**config.mk**
```make
export PLATFORM = ihp-sg13g2
export DESIGN_NAME = ex_hazard_ctrl
export DESIGN_NICKNAME = d
export VERILOG_FILES = /design/src/rtl/ex_hazard_ctrl.sv
export SDC_FILE = /design/constraint.sdc
export NUM_CORES = 1
export LEC_CHECK = 0
export BUFFER_PORTS_ARGS = -buffer_cell sg13g2_buf_2
export CAP_MARGIN = 20
export CORE_UTILIZATION = 25
export CTS_BUF_LIST = sg13g2_buf_8
export DETAILED_ROUTE_END_ITERATION = 8
export SETUP_SLACK_MARGIN = 0.2
export SLEW_MARGIN = 30
export SYNTH_ARGS = -nofsm -noshare
export SYNTH_HDL_FRONTEND = slang
export SYNTH_SLANG_ARGS = --single-unit
```
**constraint.sdc**
```tcl
create_clock -name clk -period 2.5 [get_ports clk]
set_clock_uncertainty 0.05 [all_clocks]
set_input_delay 0.5 -clock clk [delete_from_list [all_inputs] [get_ports clk]]
set_output_delay 0.5 -clock clk [all_outputs]
set_load 0.01 [all_outputs]
```
**src/rtl/ex_hazard_ctrl.sv**
```systemverilog
// EX-stage hazard and forwarding controller: tracks in-flight destinations in a shadow
// pipeline and drives registered operand-mux selects, the load-use stall and redirect flush.
module ex_hazard_ctrl #(
  parameter int unsigned XLEN_REGS    = 32,
  parameter int unsigned FLUSH_CYCLES = 2,
  parameter int unsigned CNT_W        = 32
) (
  input  logic                         clk,
  input  logic                         rst,
  input  logic                         id_valid,
  input  logic [$clog2(XLEN_REGS)-1:0] id_rs1,
  input  logic [$clog2(XLEN_REGS)-1:0] id_rs2,
  input  logic [$clog2(XLEN_REGS)-1:0] id_rd,
  input  logic                         id_reg_write,
  input  logic                         id_mem_read,
  input  logic                         id_use_pc,
  input  logic                         id_use_imm,
  input  logic                         pc_select,
  output logic [1:0]                   data1_sel_ALU,
  output logic [1:0]                   data2_sel_ALU,
  output logic [1:0]                   data1_sel_BJ,
  output logic [1:0]                   data2_sel_BJ,
  output logic                         stall_if_id,
  output logic                         bubble_id_ex,
  output logic                         flush_if_id,
  output logic [CNT_W-1:0]             stall_count,
  output logic [CNT_W-1:0]             flush_count
);

  localparam int unsigned RegW = $clog2(XLEN_REGS);
  localparam int unsigned FcW  = $clog2(FLUSH_CYCLES + 1);

  typedef struct packed {
    logic            valid;
    logic [RegW-1:0] rd;
    logic            reg_write;
    logic            mem_read;
  } ex_slot_t;

  // A WB-stage producer is already visible through the register file, so only the
  // slots that feed the forwarding muxes are kept.
  typedef struct packed {
    logic            valid;
    logic [RegW-1:0] rd;
    logic            reg_write;
  } mem_slot_t;

  typedef enum logic [1:0] {StRun, StStall, StFlush} state_e;

  state_e          state_q, state_d;
  logic [FcW-1:0]  fcnt_q, fcnt_d;
  ex_slot_t        ex_q, id_slot;
  mem_slot_t       mem_q;
  logic [1:0]      d1a_d, d2a_d, d1b_d, d2b_d;
  logic [1:0]      fwd1, fwd2;
  logic            id_live, load_use, stall, advance;

  function automatic logic [1:0] fwd_sel(input logic [RegW-1:0] rs, input ex_slot_t ex,
                                         input mem_slot_t mem);
    if (rs == '0) return 2'b00;
    if (ex.valid && ex.reg_write && (ex.rd == rs)) return 2'b11;
    if (mem.valid && mem.reg_write && (mem.rd == rs)) return 2'b10;
    return 2'b00;
  endfunction

  always_comb begin
    id_live  = id_valid && (state_q != StFlush);
    // rs2 is always compared: a spurious stall is harmless, a missed one is not.
    load_use = id_live && ex_q.valid && ex_q.mem_read && (ex_q.rd != '0) &&
               ((ex_q.rd == id_rs1) || (ex_q.rd == id_rs2));
    stall    = load_use && !pc_select;
    advance  = id_live && !stall && !pc_select;

    stall_if_id  = stall;
    bubble_id_ex = stall || pc_select;
    flush_if_id  = pc_select;

    id_slot = '{valid: advance, rd: id_rd, reg_write: id_reg_write, mem_read: id_mem_read};

    fwd1  = fwd_sel(id_rs1, ex_q, mem_q);
    fwd2  = fwd_sel(id_rs2, ex_q, mem_q);
    d1a_d = 2'b00;
    d2a_d = 2'b00;
    d1b_d = 2'b00;
    d2b_d = 2'b00;
    if (advance) begin
      d1a_d = id_use_pc  ? 2'b01 : fwd1;
      d2a_d = id_use_imm ? 2'b01 : fwd2;
      d1b_d = fwd1;
      d2b_d = fwd2;
    end
  end

  always_comb begin
    state_d = state_q;
    fcnt_d  = fcnt_q;
    if (pc_select) begin
      fcnt_d  = FcW'(FLUSH_CYCLES - 1);
      state_d = (FLUSH_CYCLES > 1) ? StFlush : StRun;
    end else begin
      unique case (state_q)
        StRun:   if (stall) state_d = StStall;
        StStall: state_d = StRun;
        StFlush: begin
          fcnt_d = fcnt_q - 1'b1;
          if (fcnt_d == '0) state_d = StRun;
        end
        default: state_d = StRun;
      endcase
    end
  end

  always_ff @(posedge clk or posedge rst) begin
    if (rst) begin
      state_q       <= StRun;
      fcnt_q        <= '0;
      ex_q          <= '0;
      mem_q         <= '0;
      data1_sel_ALU <= 2'b00;
      data2_sel_ALU <= 2'b00;
      data1_sel_BJ  <= 2'b00;
      data2_sel_BJ  <= 2'b00;
      stall_count   <= '0;
      flush_count   <= '0;
    end else begin
      state_q       <= state_d;
      fcnt_q        <= fcnt_d;
      ex_q          <= id_slot;
      mem_q         <= '{valid: ex_q.valid, rd: ex_q.rd, reg_write: ex_q.reg_write};
      data1_sel_ALU <= d1a_d;
      data2_sel_ALU <= d2a_d;
      data1_sel_BJ  <= d1b_d;
      data2_sel_BJ  <= d2b_d;
      if (stall && (stall_count != '1)) stall_count <= stall_count + 1'b1;
      if (pc_select && (flush_count != '1)) flush_count <= flush_count + 1'b1;
    end
  end

endmodule

```
==> qor.csv, run 1 <==
metric,value,unit
setup.worst_path.end_class,output port,
cts_sinks,91,
power.internal,2640,uW
cts.htree.levels,4,
combPwrFrac,0.057,
dpl.cell_count,514,
cts_setup_buffers,0,
p_switching,516,uW
nets,556,
routed-wl-metal4,31,um
synth_compound_area_frac,0.0299,
detail_route.wl_per_cell,28.4,um
cp_max_fo,7,
postPlaceCellArea,8700,sq um
ctsHoldBuffers,0,
coreArea,30500,sq um
ys_warn_count,1,
initial_core_util,0.253,
cts.clk_slew.worst_paths,30,ps
first_global_vias,3395,
cts_resized,0,
cts_inserted_buffers,17,
min_path_type,register to register,
syn_to_final_growth,18.3,%
ctsLongestPathBuffers,2,
n_antenna_cell,0,
ys_top_cells_by_area,"dfrbpq_1, xnor2_1, xor2_1, nor2_1, nand4_1",
place.gp.congestion,0.523,
route.metal3.wl,6750,um
crit_type,input port to output port,
slew_violations,0,
required,1950,ps
tightest_slew,434,ps
metal2Wirelength,8430,um
io_pins,98,
rows,46,
yosysMostFrequentCell,dfrbpq_1,
io_buffers,97,
synth_comb_area_leader,simple AND/OR/NAND/NOR gates,
ys_seq_area_frac,0.578,
root_buffer,buf_8,
arrival,1490,ps
final_area,9130,sq um
synth-xor-area-share,0.120,
final.period_utilization,0.815,
grt_pass1_wl,24200,um
multi_input_area,3130,sq um
clk_latency,230,ps
vias,3195,
powerDensity,346,nW/um^2
synth_area_leader_cell,dfrbpq_1,
period_minus_slack,2040,ps
setup-tns-final,0,ps
synth_mux_area_frac,0.0165,
rsz0062_at_grt,false,
dr.pass1.iters,4,
drv_fanout,1,
grt_max_degree,17,
setup_violations,0,
synth_ff_type,dfrbpq_1,
track_usage,0.0480,
tap_cells,0,
ff_latch_area,4460,sq um
violations,fanout limit,
max_cap_violations,0,
die_area,44400,sq um
totalWireLength,15200,um
netlist_instances,401,
synth_simple_gate_area_frac,0.239,
final_hold_viol_count,0,
synth_nets,424,
synth_cell_type_count,31,
antenna_found_initial,0,
clock.fmax,491,MHz
seq_power_share,0.667,
syn_avg_cell_area,19.2,sq um
synth_common_cells,"dfrbpq_1, nor2_1, xnor2_1, nand2_1, xor2_1",
grt.overflow.total,0,
irDropWorstVdd,3.26,mV
power_frac_clock,0.276,
relSlewSlack,0.827,
place_ws,459,ps
fin_cells,536,
layout-drive-gt1-share,0.233,
setup_ws,464,ps
p_leak,1.38,uW
fillers,2015,
outcome,"complete, but fails checks",
worst_setup_path_start_kind,input port,
p_sw_frac,0.163,
synth_area,7710,sq um
yosys.area.top_type_share,0.578,
fp.dieW,211,um
drt_iter0_drc,135,
synth_seq_cells,91,
cts_tree,built,
fp.dieH,211,um
place_hpwl,12100,um
via_per_inst,5.96,
ant_nets,0,
drc,0,
[through the flow]
stage | hold slack [ps] | total power (uW) | utilization
CTS | 176 | 3190 | 0.300
global route | 186 | 3270 | 0.300
detailed placement | 165 | 2310 | 0.286
finish | 172 | 3160 | 0.300
floorplan | 150 | 2210 | -
global placement | 164 | 2310 | 0.286
[worst max-delay path, stage by stage]
cell	delay, ps
buf_2	80
xor2_1	100
nor3_1	150
a22oi_1	160
or2_1	200
inv_1	160
buf_2	130
[path summary, 6_finish.rpt]
path / startpoint / to / slack [ps] / depth (start not counted)
hold / removal: ex_q[1] / mem_q[0] / 170 / 0
min in group asynchronous: rst / flush_count[15] / 470 / 2
setup reg to reg: stall_count[1] / stall_count[20] / 800 / 7
setup / recovery: id_rs1[0] / stall_if_id / 460 / 7
hold reg to reg: ex_q[1] / mem_q[0] / 170 / 0
max in group asynchronous: rst / ex_q[6] / 1420 / 4
[final cells by class]
class | count | share of cell area
Clock buffer | 17 | 0.0439
Clock inverter | 5 | 0.00298
Inverter | 12 | 0.00736
Multi-Input combinational cell | 292 | 0.343
Sequential cell | 91 | 0.488
Timing Repair Buffer | 119 | 0.114
[cell families (layout without fill, tap and decap cells)]
group	Yosys count	count (layout)
AOI/OAI and AO/OA	24	24
xor gates and xnor gates	64	64
buffers and inverters	18	153
DFF	91	91
muxes	7	7
and+or+nand+nor	197	197
[registers in the layout, summed over array words and instances, names as in the netlist]
register	count
flush_count	32
stall_count	32
ex_q	8
mem_q	7
data1_sel_ALU	2
data1_sel_BJ	2
data2_sel_ALU	2
data2_sel_BJ	2
fcnt_q	2
state_q	2
[cell usage in the layout, fill, tap and decap left out, types with 8 or more instances in the layout]
cell type   n
nand3_1    25
nand2_1    31
and2_1      8
dfrbpq_1   91
xnor2_1    34
nor2_1     40
nand2b_1    9
inv_1      16
nand4_1    23
buf_8      17
nor3_1     20
a21oi_1    16
buf_2      99
xor2_1     30
nor4_1     10
and4_1     10
buf_1      20
[layer usage]
metal | up-vias | global-route usage | share of wire
Metal1 | 1732 | - | -
Metal2 | 1452 | 0.120 | 0.55
Metal3 | 11 | 0.0767 | 0.44
Metal4 | 0 | 0 | 0.0020
Metal5 | - | 0 | 0
[power groups by stage]
stage	sequential, uW	clock (uW)	combinational (uW)
4_1_cts	2110	900	186
3_3_place_gp	2120	0	184
3_5_place_dp	2120	0	185
6_report	2100	872	181
2_1_floorplan	2120	0	87.0
5_1_grt	2110	952	205
No activity file was read; power rests on OpenSTA's default activity.
==> inputs of run 2 (changes only) <==
--- a/config.mk
+++ b/config.mk
@@ -5,6 +5,7 @@
 export SDC_FILE = /design/constraint.sdc
 export NUM_CORES = 1
 export LEC_CHECK = 0
+export ABC_AREA = 1
 export BUFFER_PORTS_ARGS = -buffer_cell sg13g2_buf_2
 export CAP_MARGIN = 20
 export CORE_UTILIZATION = 25
==> constraint.sdc (replaced) <==
create_clock -name clk -period 2 [get_ports clk]
set_clock_uncertainty 0.05 [all_clocks]
set_input_delay 0.4 -clock clk [delete_from_list [all_inputs] [get_ports clk]]
set_output_delay 0.4 -clock clk [all_outputs]
set_load 0.01 [all_outputs]
==> run 2 against run 1 <==
Compared with the run above: the flow finishes with violations (fanout limit, setup timing); total power rose by 26%; final cell count rose by 62%; synthesized cell count rose by 20%; via count rose by 45%; utilization rose by 7.2 points; area after synthesis rose by 6.4%; first-iteration DRC count rose by 48%; largest power group unchanged; highest routed layer unchanged.
==> qor.csv, run 2 <==
metric,value,unit,change
outcome,"complete, but fails checks",,unchanged
violations,"fanout limit, setup timing",,was fanout limit
place_hpwl,12800,um,"was 12,100 um"
fp.dieW,216,um,was 211 um
ff_latch_area,4470,sq um,was 4460 sq um
cts_tree,built,,unchanged
netlist_instances,482,,was 401
final_cell_mix,"buf_1, buf_2, dfrbpq_1, inv_1, nand2_2",,"was buf_2, dfrbpq_1, nor2_1, xnor2_1, nand2_1"
cp_max_fo,2,,was 7
io_pins,98,,unchanged
slowest_delay,190,ps,was 200 ps
crit_type,register to register,,was input port to output port
ctsLongestPathBuffers,2,,unchanged
arrival,2900,ps,was 1490 ps
rsz0062_at_grt,true,,was false
min_path_type,register to register,,unchanged
synth_simple_gate_area_frac,0.210,,was 0.239
totalWireLength,19900,um,"was 15,200 um"
required,2050,ps,was 1950 ps
synth_common_cells,"dfrbpq_1, nand2_1, inv_1, o21ai_1, xnor2_1",,"was dfrbpq_1, nor2_1, xnor2_1, nand2_1, xor2_1"
cts_inserted_buffers,17,,unchanged
layout-drive-gt1-share,0.281,,was 0.233
synth_nets,505,,was 424
final.period_utilization,1.43,,
crit_buf_inv,29,,was 3
coreArea,32100,sq um,"was 30,500 sq um"
relSlewSlack,0.886,,was 0.827
nets,889,,was 556
synth_seq_cells,91,,unchanged
metal2Wirelength,11200,um,was 8430 um
p_leak,1.34,uW,was 1.38 uW
syn_avg_cell_area,17.0,sq um,was 19.2 sq um
ys_top_cells_by_area,"dfrbpq_1, nand2_1, xnor2_1, o21ai_1, inv_1",,"was dfrbpq_1, xnor2_1, xor2_1, nor2_1, nand4_1"
ys_seq_area_frac,0.543,,was 0.578
yosysMostFrequentCell,dfrbpq_1,,unchanged
layout_commonest_cell,buf_1,,was buf_2
die_area,46800,sq um,"was 44,400 sq um"
root_buffer,buf_8,,unchanged
yosys.area.top_type_share,0.543,,was 0.578
synth_mux_area_frac,0,,was 0.0165
initial_core_util,0.255,,was 0.253
track_usage,0.0573,,was 0.0480
synth_ff_type,dfrbpq_1,,unchanged
drv_fanout,1,,unchanged
n_antenna_cell,0,,unchanged
synth_cell_type_count,26,,was 31
grt.overflow.total,0,,unchanged
ant_nets,0,,unchanged
worst_setup_path_start_kind,register,,was input port
detail_route.wl_per_cell,23.0,um,was 28.4 um
io_buffers,97,,unchanged
powerDensity,334,nW/um^2,was 346 nW/um^2
irDropWorstVdd,11.6,mV,was 3.26 mV
setup_violations,64,,was 0
period_minus_slack,2860,ps,
critical-path-top-delay-family,buffers and inverters,,unchanged
clk_latency,240,ps,was 230 ps
multi_input_area,3430,sq um,was 3130 sq um
synth-xor-area-share,0.101,,was 0.120
dr.pass1.iters,4,,unchanged
synth_comb_area_leader,simple AND/OR/NAND/NOR gates,,unchanged
grt_max_degree,17,,unchanged
grt_pass1_wl,31700,um,"was 24,200 um"
fillers,2014,,"was 2,015"
cp_slowest_cell,dfrbpq_1,,was or2_1
fp.dieH,216,um,was 211 um
setup_ws,-855,ps,was 464 ps
tightest_slew,286,ps,was 434 ps
finalPower,3990,uW,was 3160 uW
ys_warn_count,1,,unchanged
slew_violations,0,,unchanged
routed-wl-metal4,471,um,was 31 um
vias,4648,,"was 3,195"
tap_cells,0,,unchanged
setup.worst_path.end_class,register,,was output port
whs,164,ps,was 172 ps
cts.clk_slew.worst_paths,30,ps,about the same
final_hold_viol_count,0,,unchanged
antenna_found_initial,0,,unchanged
rows,47,,was 46
max_cap_violations,0,,unchanged
place_ws,-551,ps,was 459 ps
place.gp.congestion,0.492,,was 0.523
cts.htree.levels,4,,unchanged
synth_area,8210,sq um,was 7710 sq um
syn_to_final_growth,45.7,%,was 18.3%
top_regs,"flush_count (32), stall_count (32), ex_q (8)",,unchanged
via_per_inst,5.35,,was 5.96
route.metal3.wl,8240,um,was 6750 um
cts_sinks,91,,unchanged
drt_iter0_drc,200,,was 135
synth_area_leader_cell,dfrbpq_1,,unchanged
synth_compound_area_frac,0.0751,,was 0.0299
critPathMostFrequentCell,buf_1,,was buf_2
first_global_vias,4810,,"was 3,395"
drc,0,,unchanged
clock.fmax,350,MHz,
run 2: area by class of cell:
cell class	count	share of cell area
Clock buffer	17	0.0335
Multi-Input combinational cell	320	0.287
Clock inverter	5	0.00228
Timing Repair Buffer	380	0.277
Inverter	56	0.0265
Sequential cell	91	0.374
run 2: final timing paths:
| kind | start | end | slack, ps | depth (start not counted) |
|---|---|---|---|---|
| setup / recovery | flush_count[2] | flush_count[5] | -860 | 34 |
| hold / removal | ex_q[1] | mem_q[0] | 160 | 0 |
| setup reg to reg | flush_count[2] | flush_count[5] | -860 | 34 |
| hold reg to reg | ex_q[1] | mem_q[0] | 160 | 0 |
| max in group asynchronous | rst | flush_count[6] | 1010 | 4 |
| min in group asynchronous | rst | flush_count[30] | 400 | 2 |
run 2: per-stage QoR:
| stage | std cells | cell area [sq um] | util | setup TNS [ps] |
|---|---|---|---|---|
| after floorplan | 482 | 8410 | - | -40610 |
| after global placement | 660 | 9730 | 0.303 | -20530 |
| after detailed placement | 660 | 9730 | 0.303 | -25690 |
| after CTS | 854 | 11700 | 0.365 | -21640 |
| after global routing | 869 | 12000 | 0.372 | -44760 |
| final | 869 | 12000 | 0.372 | -32380 |
run 2: routing by layer:
metal	share of wire	track usage
Metal4	0.024	0
Metal3	0.41	0.0850
Metal5	0	0
Metal2	0.56	0.152
run 2: kinds of logic after synthesis:
logic type / count (synthesis)
buffers and inverters: 71
flip-flops: 91
AO/OA/AOI/OAI: 64
XOR/XNOR: 57
AND/OR/NAND/NOR: 199
run 2: repair_timing:
item	in CTS	in global routing
pin swaps	7	8
hold buffers	0	0
setup endpoints to repair	66	67
hold endpoints to repair	0	0
setup buffers	172	15
gates resized for setup	57	35
gates cloned	0	0
run 2: report_power, final:
part	internal (uW)	switching (uW)
logic	157	177
registers	2530	24.9
clock network	627	476
total	3310	678
run 2: worst reg2reg max path: cells and delay by family (launching register included):
kind	cells	stage delay, ps
XOR/XNOR	1	90
buffers and inverters	29	1990
AND/OR/NAND/NOR	3	280
AO/OA/AOI/OAI	1	100
flip-flops	1	190
